**src/rtl/imm_extend_pipe.sv**
```systemverilog
// RV32/RV64 immediate generator: decodes the format, extends the immediate and
// queues {imm, fmt, tag, illegal} in a 2-entry valid/ready output buffer.
module imm_extend_pipe #(
    parameter int XLEN  = 32,
    parameter int TAG_W = 5
) (
    input  logic             clk,
    input  logic             rst_n,
    input  logic             flush,
    input  logic             in_valid,
    output logic             in_ready,
    input  logic [31:0]      in_instr,
    input  logic [TAG_W-1:0] in_tag,
    output logic             out_valid,
    input  logic             out_ready,
    output logic [XLEN-1:0]  out_imm,
    output logic [2:0]       out_fmt,
    output logic [TAG_W-1:0] out_tag,
    output logic             out_illegal
);

    localparam logic [2:0] FMT_NONE = 3'd0;
    localparam logic [2:0] FMT_I    = 3'd1;
    localparam logic [2:0] FMT_S    = 3'd2;
    localparam logic [2:0] FMT_B    = 3'd3;
    localparam logic [2:0] FMT_U    = 3'd4;
    localparam logic [2:0] FMT_J    = 3'd5;
    localparam logic [2:0] FMT_Z    = 3'd6;
    localparam bit         IS_RV64  = (XLEN == 64);

    function automatic logic [2:0] decode_fmt(input logic [31:0] instr);
        logic [2:0] fmt;
        fmt = FMT_NONE;
        if (instr[1:0] != 2'b11) begin
            fmt = FMT_NONE;
        end else begin
            case (instr[6:0])
                7'b0010011, 7'b0000011, 7'b1100111: fmt = FMT_I;
                7'b0011011:                         fmt = IS_RV64 ? FMT_I : FMT_NONE;
                7'b0100011:                         fmt = FMT_S;
                7'b1100011:                         fmt = FMT_B;
                7'b0110111, 7'b0010111:             fmt = FMT_U;
                7'b1101111:                         fmt = FMT_J;
                7'b1110011:                         fmt = instr[14] ? FMT_Z : FMT_NONE;
                default:                            fmt = FMT_NONE;
            endcase
        end
        return fmt;
    endfunction

    // Sign bits are preloaded; each format then overwrites its low field.
    function automatic logic [XLEN-1:0] extend_imm(input logic [31:0] instr, input logic [2:0] fmt);
        logic [XLEN-1:0] imm;
        imm = {XLEN{instr[31]}};
        case (fmt)
            FMT_I: imm[11:0] = instr[31:20];
            FMT_S: imm[11:0] = {instr[31:25], instr[11:7]};
            FMT_B: imm[12:0] = {instr[31], instr[7], instr[30:25], instr[11:8], 1'b0};
            FMT_U: imm[31:0] = {instr[31:12], 12'b0};
            FMT_J: imm[20:0] = {instr[31], instr[19:12], instr[20], instr[30:21], 1'b0};
            FMT_Z: begin
                imm      = {XLEN{1'b0}};
                imm[4:0] = instr[19:15];
            end
            default: imm = {XLEN{1'b0}};
        endcase
        return imm;
    endfunction

    logic [2:0]       dec_fmt_s;
    logic [XLEN-1:0]  dec_imm_s;
    logic             dec_ill_s;
    logic             push_s;
    logic             pop_s;

    logic [XLEN-1:0]  imm_mem_r [2];
    logic [2:0]       fmt_mem_r [2];
    logic [TAG_W-1:0] tag_mem_r [2];
    logic             ill_mem_r [2];
    logic             wr_ptr_r;
    logic             rd_ptr_r;
    logic [1:0]       count_r;

    // Decode and extend ahead of the buffer write so stored entries are final
    always_comb begin
        dec_ill_s = (in_instr[1:0] != 2'b11);
        dec_fmt_s = decode_fmt(in_instr);
        dec_imm_s = extend_imm(in_instr, dec_fmt_s);
    end

    assign in_ready  = (count_r != 2'd2);
    assign out_valid = (count_r != 2'd0);
    assign push_s    = in_valid & in_ready;
    assign pop_s     = out_valid & out_ready;

    // Buffer storage, pointers and occupancy; flush empties without touching storage
    always_ff @(posedge clk or negedge rst_n) begin
        if (!rst_n) begin
            for (int i = 0; i < 2; i++) begin
                imm_mem_r[i] <= {XLEN{1'b0}};
                fmt_mem_r[i] <= 3'd0;
                tag_mem_r[i] <= {TAG_W{1'b0}};
                ill_mem_r[i] <= 1'b0;
            end
            wr_ptr_r <= 1'b0;
            rd_ptr_r <= 1'b0;
            count_r  <= 2'd0;
        end else if (flush) begin
            wr_ptr_r <= 1'b0;
            rd_ptr_r <= 1'b0;
            count_r  <= 2'd0;
        end else begin
            if (push_s) begin
                imm_mem_r[wr_ptr_r] <= dec_imm_s;
                fmt_mem_r[wr_ptr_r] <= dec_fmt_s;
                tag_mem_r[wr_ptr_r] <= in_tag;
                ill_mem_r[wr_ptr_r] <= dec_ill_s;
                wr_ptr_r            <= wr_ptr_r + 1'b1;
            end
            if (pop_s) begin
                rd_ptr_r <= rd_ptr_r + 1'b1;
            end
            case ({push_s, pop_s})
                2'b10:   count_r <= count_r + 2'd1;
                2'b01:   count_r <= count_r - 2'd1;
                default: count_r <= count_r;
            endcase
        end
    end

    // Present the head entry, zeroed while empty
    always_comb begin
        if (out_valid) begin
            out_imm     = imm_mem_r[rd_ptr_r];
            out_fmt     = fmt_mem_r[rd_ptr_r];
            out_tag     = tag_mem_r[rd_ptr_r];
            out_illegal = ill_mem_r[rd_ptr_r];
        end else begin
            out_imm     = {XLEN{1'b0}};
            out_fmt     = 3'd0;
            out_tag     = {TAG_W{1'b0}};
            out_illegal = 1'b0;
        end
    end

endmodule

```
**config.mk**
```make
export PLATFORM = ihp-sg13g2
export DESIGN_NAME = imm_extend_pipe
export DESIGN_NICKNAME = d
export VERILOG_FILES = /design/src/rtl/imm_extend_pipe.sv
export SDC_FILE = /design/constraint.sdc
export NUM_CORES = 1
export LEC_CHECK = 0
export ABC_AREA = 1
export BUFFER_PORTS_ARGS = -buffer_cell sg13g2_buf_2
export CORE_MARGIN = 18
export CORE_UTILIZATION = 46
export DETAILED_ROUTE_END_ITERATION = 8
export GPL_TIMING_DRIVEN = 0
export PLACE_DENSITY = 0.73
export RECOVER_POWER = 100
export SYNTH_ARGS = -nofsm -noshare
export SYNTH_HDL_FRONTEND = slang
export SYNTH_SLANG_ARGS = --single-unit
```
**constraint.sdc**
```tcl
create_clock -name clk -period 1.41 [get_ports clk]
set_clock_uncertainty 0.1 [all_clocks]
set_input_delay 0.0705 -clock clk [delete_from_list [all_inputs] [get_ports clk]]
set_output_delay 0.0705 -clock clk [all_outputs]
set_load 0.01 [all_outputs]
```
==> results.md, run 1 <==
* Status: complete, but fails checks
* Failing checks: fanout limit
* Unrepaired setup endpoints after global routing: true
* Via density at 5.781
* Final net count at 824
* Port-buffer cells at 84
* Initial Util at 0.4680
* Reg clk slew, reported paths at 0.04 ns
* R2R Setup Slk at 0.09 ns
* Antenna Cells at 0
* CTS tree: done
* Total gr overflow at 0
* Synth top area share at 0.5099
* Crit path kind: reg -> reg
* Synthesis-stage register bit count at 86
* Max-fanout violation count at 1
* CTS Sinks at 86
* Crit path launch: count_r[0]
* Total GRT Usage at 0.09522
* Reg2reg path depth at 9
* Vert. Die Dim at 170.0 um
* CP startpoint kind: flop
* Yosys synthesis warning count at 1
* Top delay family on crit path: buffers and inverters
* Final Cycle Share at 0.9340
* Mapped Nets at 631
* DRT antenna net count at 0
* WP data arrival at 1.43 ns
* Peak supply drop at 0.01425 V
* TAP cells at 0
* Reg area at 4217 um^2
* Synthesized netlist cell count at 589
* Area contributors post-synth: dfrbpq_1 (51%), nand2_1 (18%), o21ai_1 (8.1%)
* Maxcap violations at 0
* Die Wd at 170.0 um
* CP Cell Sequence: inv_1 -> nand2_1 -> nand2_2 -> nor3_2 -> buf_2 -> buf_2 -> buf_1 -> nand2_1 -> o21ai_1
* CTS Buffer Depth at 2
* Syn Area/Cell at 14.03 um^2
* Area occupied by multi-input gates at 3435 um^2
* First-pass GRT wire length at 31100 um
* Critical-path maximum fanout at 8
* Core Region at 17650 um^2
* Seq/Total Area, Yosys at 0.5099
* Ports at 85
* Synthesized cell area at 8263 um^2
* Clock Latency Late Sink at 0.34 ns
* CP Depth at 9
* Initial DRC Count at 295
* Initial antenna violation count at 0
* Yosys top cell by area: dfrbpq_1
* Max stage delay on crit path at 0.20 ns
* DPL Wire Length at 15280 um
* Synth-to-Final Area Change at 31.99%
* CTS buffer count at 17
* Site Rows at 35
* Post-layout util at 0.6178
* Final Total Pwr at 7.837 mW
* Worst path bufs/invs at 4
* Worst R2R Start: count_r[0]
* Leakage dissipation at 506.2 nW
* CP endpoint kind: flop
* Die Area at 28910 um^2
* RePlAce Congestion at 0.5383
* Final Critical Period at 1.317 ns
* Vias in the first global route at 4691
* Slew @ Worst Pin at 0.2980 ns
* Detailed-route DRC error count at 0
* Crit path capture: imm_mem_r[42]
* Max Fclk at 0.7593 GHz
* Smallest hold slack at 0.01387 ns
* WL per Instance at 25.27 um
* Vias at 4567
* Hold violation total from the final report at 0
* Hold crit path type: in -> async
* Worst slew margin at 0.8812
* Root Driver: buf_4
* Post-synth cell types at 20
* PD cells at 718.6 nW/um^2
* Pin count of the biggest net entering global routing at 17
* Critical path's slowest cell: dfrbpq_2
* Routed wire length at 19970 um
* Endpoints failing setup at 0
* Pre-Repair DR Iteration Count at 4
* CTS H-Tree Depth at 4
* Req. time, crit path at 1.52 ns
* Fill count at 900
* Final Max Slew Viols at 0
* RR Endpoint: imm_mem_r[42]
* Share of layout cells above drive strength 1 at 0.2620
==> through the flow <==
| step | setup slack (ns) | cell area (um^2) | setup TNS [ns] | instances |
|---|---|---|---|---|
| 2_1_floorplan | 0.2843 | 8263 | 0 | 589 |
| 3_3_place_gp | -0.08663 | 9025 | -4.699 | 673 |
| 3_5_place_dp | -0.2910 | 9359 | -6.106 | 719 |
| 4_1_cts | -0.02569 | 10680 | -0.04668 | 788 |
| 5_1_grt | -0.008225 | 10910 | -0.02557 | 790 |
| 6_report | 0.09302 | 10910 | 0 | 790 |
==> worst register-to-register path, stage by stage (launching register included) <==
cell and delay [ns]:
dfrbpq_2 0.20, inv_1 0.06, nand2_1 0.06, nand2_2 0.08, nor3_2 0.12, buf_2 0.13, buf_2 0.10, buf_1 0.19
nand2_1 0.10, o21ai_1 0.05
==> report_power, final <==
group          switching [mW]  internal, mW  total, mW
Combinational            1.21          1.01       2.22
Clock                   0.644         0.877       1.52
Sequential              0.148          3.95       4.10
==> what timing repair did <==
action | in CTS | in global routing
pin swaps | 2 | 6
setup buffers | 3 | 2
hold buffers | 39 | 0
hold endpoints to repair | 82 | 0
endpoints found under the setup margin | 89 | 98
gates resized for setup | 55 | 34
gates cloned | 0 | 0
==> per-layer routing <==
layer   global-route usage  wire length [um]  share of wire  up-vias
Metal5                   0                25         0.0013        -
Metal2              0.2457             10410           0.52     2074
Metal1                   -                 -              -     2318
Metal4            0.001897               975          0.049        3
Metal3              0.1451              8552           0.43      172
==> placed cells by master (no fill, tap or decap) <==
cell type,count
nand2_1,202
buf_2,110
dfrbpq_1,84
inv_1,77
o21ai_1,74
dlygate4sd3_1,39
a21oi_1,37
buf_1,30
buf_8,26
nand2_2,18
buf_4,15
a21oi_2,12
nor2_1,11
nand3_1,10
inv_2,7
nor2b_2,6
mux2_1,6
nor2_2,5
a22oi_1,5
nor3_1,3
nand4_1,3
nor3_2,3
nand2b_1,2
dfrbpq_2,2
buf_16,2
inv_4,1
==> state kept, by name, indices dropped and copies added, names as in the netlist <==
register and count:
ill_mem_r 2, count_r 2, wr_ptr_r 1, rd_ptr_r 1, imm_mem_r 64, fmt_mem_r 6, tag_mem_r 10
==> logic make-up (layout without fill, tap and decap cells) <==
family          count (synthesis)  in the layout  synth area share
mux                             6              6           0.01318
compound gates                128            128            0.1416
buf+inv                       106            307           0.08410
simple gates                  263            263            0.2512
flops                          86             86            0.5099
==> synth_stat cells <==
cell,n
nand4_1,3
buf_2,13
buf_1,14
nand2_2,17
nand2_1,203
nor3_2,2
inv_2,5
nor2_1,12
dfrbpq_1,86
a22oi_1,5
nand3_1,10
nand2b_1,2
buf_4,4
nor2b_2,6
o21ai_1,74
inv_1,70
a21oi_1,49
nor2_2,4
mux2_1,6
nor3_1,4
==> cell type report <==
| class | count | share of cell area |
|---|---|---|
| flip-flops and latches | 86 | 0.3866 |
| multi-input cells | 397 | 0.3149 |
| repair buffers | 174 | 0.1850 |
| inverters | 75 | 0.03909 |
| clock buffers | 17 | 0.03593 |
| plain buffers | 31 | 0.03344 |
| clock inverters | 10 | 0.004991 |
==> how the worst min path moves through the flow <==
stage,start,endpoint,cells after the start
finish,rst_n,rd_ptr_r,2
global route,rst_n,rd_ptr_r,2
detailed placement,in_tag[2],tag_mem_r[7],3
floorplan,rst_n,count_r[0],0
global placement,in_tag[4],tag_mem_r[9],3
CTS,in_instr[3],fmt_mem_r[5],6
No activity file was read; power rests on OpenSTA's default activity.
==> inputs of run 2 (changes only) <==
ABC_AREA = not set   (was 1)
==> results.md, run 2 <==
* Non-Filler Cell Area, Final at 10520 um^2
* Worst Hold Path Cells at 4
* Most frequent cells in the layout: nand2_1 (87), dfrbpq_1 (83), buf_2 (74)
* RR Endpoint: count_r[1]
* Vias at 4292
* Worst path bufs/invs at 4
* Req. time, crit path at 1.53 ns
* Worst R2R Start: count_r[0]
* Final Max Slew Viols at 0
* Crit path kind: in -> reg
* Vias in the first global route at 4452
* Worst slew margin at 0.8844
* Most frequent CP cell: dlygate4sd3_1
* First-pass GRT wire length at 30820 um
* Initial antenna violation count at 0
* Final Cycle Share at 0.9911
* Endpoints failing setup at 0
* PD cells at 604.4 nW/um^2
* Synthesized cell area at 8212 um^2
* Total gr overflow at 0
* Critical path's slowest cell: dlygate4sd3_1
* CTS tree: done
* Core Region at 17590 um^2
* Crit path launch: in_valid
* Top FF cell, synth: dfrbpq_1
* CTS Buffer Depth at 2
* Max Fclk at 0.7156 GHz
* Die Area at 28770 um^2
* Hold crit path type: in -> reg
* Placed cells at 630
* Yosys top cell by area: dfrbpq_1
* Failing checks: fanout limit
* Pre-Repair DR Iteration Count at 4
* Worst min-delay path endpoint: imm_mem_r[3]
* Reg2reg path depth at 5
* Max-fanout violation count at 1
* Dpl cell area at 9255 um^2
* Vert. Die Dim at 169.6 um
* Reg clk slew, reported paths at 0.03 ns
* Smallest hold slack at 0.009431 ns
* Area contributors post-synth: dfrbpq_1 (51%), nand2_1 (7.7%), a21oi_1 (5.9%)
* Share of layout cells above drive strength 1 at 0.1971
* Maxcap violations at 0
* WP data arrival at 1.51 ns
* Hold violation total from the final report at 0
* Top delay family on crit path: buffers and inverters
* Synth top cells by count: nand2_1 (87), dfrbpq_1 (86), a21oi_1 (53)
* Synthesis-stage register bit count at 86
* Peak supply drop at 0.01355 V
* Initial DRC Count at 263
* Max FFs per register at 64
* Site Rows at 35
* CP Cell Sequence: dlygate4sd3_1 -> buf_8 -> nand2_1 -> nand3b_1 -> dlygate4sd3_1 -> a21oi_1 -> dlygate4sd3_1
* Initial Util at 0.4668
* Yosys synthesis warning count at 1
* Top Registers: imm_mem_r: 64 flops, tag_mem_r: 10 flops, fmt_mem_r: 6 flops
* Ports at 85
* DPL Wire Length at 15030 um
* Slew @ Worst Pin at 0.2898 ns
* Most frequent cell after synthesis: nand2_1
* Antenna Cells at 0
* Syn Area/Cell at 16.23 um^2
* Final net count at 734
* TAP cells at 0
* Total GRT Usage at 0.09598
* Detailed-route DRC error count at 0
* CTS Sinks at 86
* Routed wire length at 20130 um
* Mapped Nets at 548
* Final Critical Period at 1.397 ns
* WL per Instance at 28.75 um
* HP Start: in_instr[10]
* CP startpoint kind: input port
* Leakage dissipation at 511.0 nW
* Root Driver: buf_4
* R2R Setup Slk at 0.02 ns
* CP endpoint kind: flop
* DRT antenna net count at 0
* RePlAce Congestion at 0.4998
* CTS H-Tree Depth at 4
* Port-buffer cells at 79
* Final Non-Filler Cells at 700
* Commonest non-fill, non-tap cell in the layout: nand2_1
* Seq/Total Area, Yosys at 0.5131
* Critical-path maximum fanout at 7
* Synth top area share at 0.5131
* Die Wd at 169.6 um
* Status: complete, but fails checks
* Synth-to-Final Area Change at 28.08%
* Most flop-heavy register: imm_mem_r
* Max stage delay on crit path at 0.39 ns
* Via density at 6.131
* Pin count of the biggest net entering global routing at 17
* Post-synth cell types at 35
* Synthesized netlist cell count at 506
* Final Total Pwr at 6.357 mW
* Clock Latency Late Sink at 0.33 ns
* CTS buffer count at 17
run 2: cell count changes in the layout (fill, tap and decap cells not counted), moves of 11 or more:
cell	previous run	this run
buf_1	30	63
o21ai_1	74	27
a21oi_1	37	50
a221oi_1	0	17
nand2_2	18	0
a22oi_1	5	27
inv_1	77	52
nor2_1	11	22
nand2b_1	2	41
buf_2	110	74
nand2_1	202	87
run 2: repair_timing:
item	4_1_cts	5_1_grt
endpoints found under the setup margin	62	90
hold endpoints to repair	83	1
resized for setup	33	22
hold buffers	41	1
pin swaps	1	1
setup buffers	1	1
run 2: cell type report:
cell class	count	area [um^2]
clock buffer	17	391.9
clock inverter	10	54.43
inverter	44	246.8
sequential	86	4218
timing repair buffer	168	1838
buffer	40	509.8
fill	945	7073
multi-input combinational	335	3259
run 2: cell families (layout without fill, tap and decap cells):
family,count (synthesis),after routing,share of synthesized area
compound gates,136,136,0.1736
mux,13,13,0.02873
simple gates,184,184,0.1885
xor+xnor,2,2,0.003536
flops,86,86,0.5131
buf+inv,85,279,0.09259
run 2: stage by stage:
step	setup WS, ns	utilization	setup TNS, ns
3_3_place_gp	-0.05707	0.5076	-2.917
4_1_cts	0.004304	0.5964	0
6_report	0.01258	0.5979	0
5_1_grt	-0.01691	0.5979	-0.01691
2_1_floorplan	0.2930	-	0
3_5_place_dp	-0.1928	0.5261	-3.414
run 2: how the worst max path moves through the flow:
stage                     slack, ns  cells after the start            end
after floorplan                0.29                      8  imm_mem_r[12]
after global placement        -0.06                      1   tag_mem_r[7]
after detailed placement      -0.19                     11  imm_mem_r[54]
after CTS                     0.004                      6    out_imm[23]
after global routing          -0.02                      5     count_r[1]
final                          0.01                      7     count_r[1]
run 2: routing by layer:
metal,track usage,vias up,routed length (um)
Metal4,0.0004773,2,920
Metal5,0,-,15
Metal2,0.2554,1989,10840
Metal3,0.1416,152,8353
Metal1,-,2149,-
run 2: worst register-to-register path: stages (launching register included):
cell and delay, ns:
dfrbpq_2 0.21, nand2_1 0.04, nand3b_1 0.08, dlygate4sd3_1 0.39, a21oi_1 0.07, dlygate4sd3_1 0.37
run 2: where the power goes:
group          switching [mW]  total (mW)  internal [mW]
combinational           0.448       0.913          0.465
clock                   0.653        1.53          0.877
sequential              0.128        3.91           3.79
total                    1.23        6.36           5.13
==> inputs of run 3 (changes only) <==
BUFFER_PORTS_ARGS = -buffer_cell sg13g2_buf_4   (was -buffer_cell sg13g2_buf_2)
==> results.md, run 3 (same netlist as run 2, synthesis figures left out) <==
* Final Cycle Share at 0.9477
* Final Max Slew Viols at 0
* TAP cells at 0
* Worst slew margin at 0.8950
* Detailed-route DRC error count at 0
* CP endpoint kind: output port
* Initial Util at 0.4668
* WP data arrival at 1.17 ns
* Smallest hold slack at 0.03154 ns
* Metal2 Routed Length at 10340 um
* Final Critical Period at 1.336 ns
* Vert. Die Dim at 169.6 um
* Share of layout cells above drive strength 1 at 0.2525
* Vias at 4362
* Max Fclk at 0.7483 GHz
* Slew @ Worst Pin at 0.2633 ns
* Non-Filler Cell Area, Final at 11100 um^2
* CTS Buffer Depth at 2
* Site Rows at 35
* Initial DRC Count at 310
* Reg power frac at 0.609
* Metal4 Routed Length at 1261 um
* Reg clk slew, reported paths at 0.04 ns
* Unrepaired setup endpoints after global routing: true
* Highest routed layer: Metal5
* Psw at 1.234 mW
* Root Driver: buf_4
* Req. time, crit path at 1.24 ns
* Most frequent cells in the layout: buf_4 (96), nand2_1 (87), dfrbpq_1 (83)
* Dpl cell area at 9663 um^2
* First-pass GRT wire length at 30610 um
* Routed wire length at 20110 um
* Crit path kind: reg -> out
* Port-buffer cells at 79
* Maxcap violations at 0
* Max-fanout violation count at 1
* Commonest non-fill, non-tap cell in the layout: buf_4
* Setup ws final at 0.07369 ns
* Failing checks: fanout limit
* Worst min-delay path endpoint: imm_mem_r[2]
* Placed cells at 627
* RePlAce Congestion at 0.4994
* Ports at 85
* Synth-to-Final Area Change at 35.15%
* Max FFs per register at 64
* Clock Latency Late Sink at 0.33 ns
* Most flop-heavy register: imm_mem_r
* Clock network power share at 0.237
* Endpoints failing setup at 0
* Worst R2R Start: count_r[1]
* Status: complete, but fails checks
* Gate power share at 0.154
* Die Wd at 169.6 um
* Pin count of the biggest net entering global routing at 17
* Final Non-Filler Cells at 705
* Vias in the first global route at 4439
* Metal3 WL at 8461 um
* Top Registers: imm_mem_r: 64 flops, tag_mem_r: 10 flops, fmt_mem_r: 6 flops
* CTS tree: done
* Die Area at 28770 um^2
* Total gr overflow at 0
* Initial antenna violation count at 0
* DRT antenna net count at 0
* Antenna Cells at 0
* Pre-Repair DR Iteration Count at 4
* Reg2reg path depth at 8
* HP Start: in_instr[9]
* Worst Hold Path Cells at 4
* CTS Sinks at 86
* Internal cell power at 5.194 mW
* PD cells at 579.2 nW/um^2
* Leakage dissipation at 494.3 nW
* CP startpoint kind: flop
* RR Endpoint: imm_mem_r[50]
* Hold crit path type: in -> reg
* Peak supply drop at 0.01487 V
* Total GRT Usage at 0.09452
* Setup TNS at 0 ns
* CTS H-Tree Depth at 4
* Core Region at 17590 um^2
* Final net count at 739
* CTS buffer count at 17
* Hold violation total from the final report at 0
* Post-place setup slack at -0.2136 ns
* Critical-path maximum fanout at 8
* WL per Instance at 28.52 um
* Via density at 6.187
* Switching part of the total at 0.1920
* DPL Wire Length at 15050 um
* R2R Setup Slk at 0.07 ns
[run 3: layer usage]
layer | vias up | track usage
Metal1 | 2164 | -
Metal2 | 2015 | 0.2482
Metal4 | 6 | 0.0004773
Metal3 | 177 | 0.1419
Metal5 | - | 0
[run 3: repair_timing]
action | in CTS | in global routing
setup buffers | 2 | 10
hold buffers | 41 | 0
setup endpoints to repair | 59 | 94
gates resized for setup | 31 | 30
pin swaps | 1 | 5
endpoints found under the hold margin | 83 | 0
[run 3: area by class of cell]
type                    instances  area [um^2]
fillers                       887         6492
flip-flops and latches         86         4218
multi-input cells             335         3317
repair buffers                174         2353
plain buffers                  39        517.1
clock buffers                  17        391.9
inverters                      44        246.8
clock inverters                10        54.43
[run 3: how the worst max path moves through the flow]
stage                          to         from  cells after the start
floorplan           imm_mem_r[12]   count_r[1]                      8
global placement    imm_mem_r[45]   count_r[1]                      6
detailed placement  imm_mem_r[57]  in_instr[6]                     11
CTS                 imm_mem_r[33]  in_instr[2]                      7
global route          out_imm[31]     rd_ptr_r                      6
finish                out_imm[12]     rd_ptr_r                      6
[run 3: power by group through the flow]
stage / Clock, mW / Sequential, mW / Combinational (mW)
floorplan: 0 / 3.91 / 0.488
global placement: 0 / 3.93 / 0.795
detailed placement: 0 / 3.94 / 0.855
finish: 1.53 / 3.91 / 0.989
CTS: 1.53 / 3.91 / 0.954
global route: 1.62 / 3.94 / 1.08
[run 3: critical path, cell delays in order, from the launching register on]
cell and delay [ns]:
dfrbpq_2 0.21, buf_8 0.09, buf_1 0.09, buf_4 0.11
nand2b_1 0.10, a21oi_1 0.12, buf_4 0.13
[run 3: stage by stage]
step	power, mW	utilization
finish	6.428	0.6309
global route	6.645	0.6309
CTS	6.395	0.6191
detailed placement	4.794	0.5494
global placement	4.721	0.5320
floorplan	4.395	-
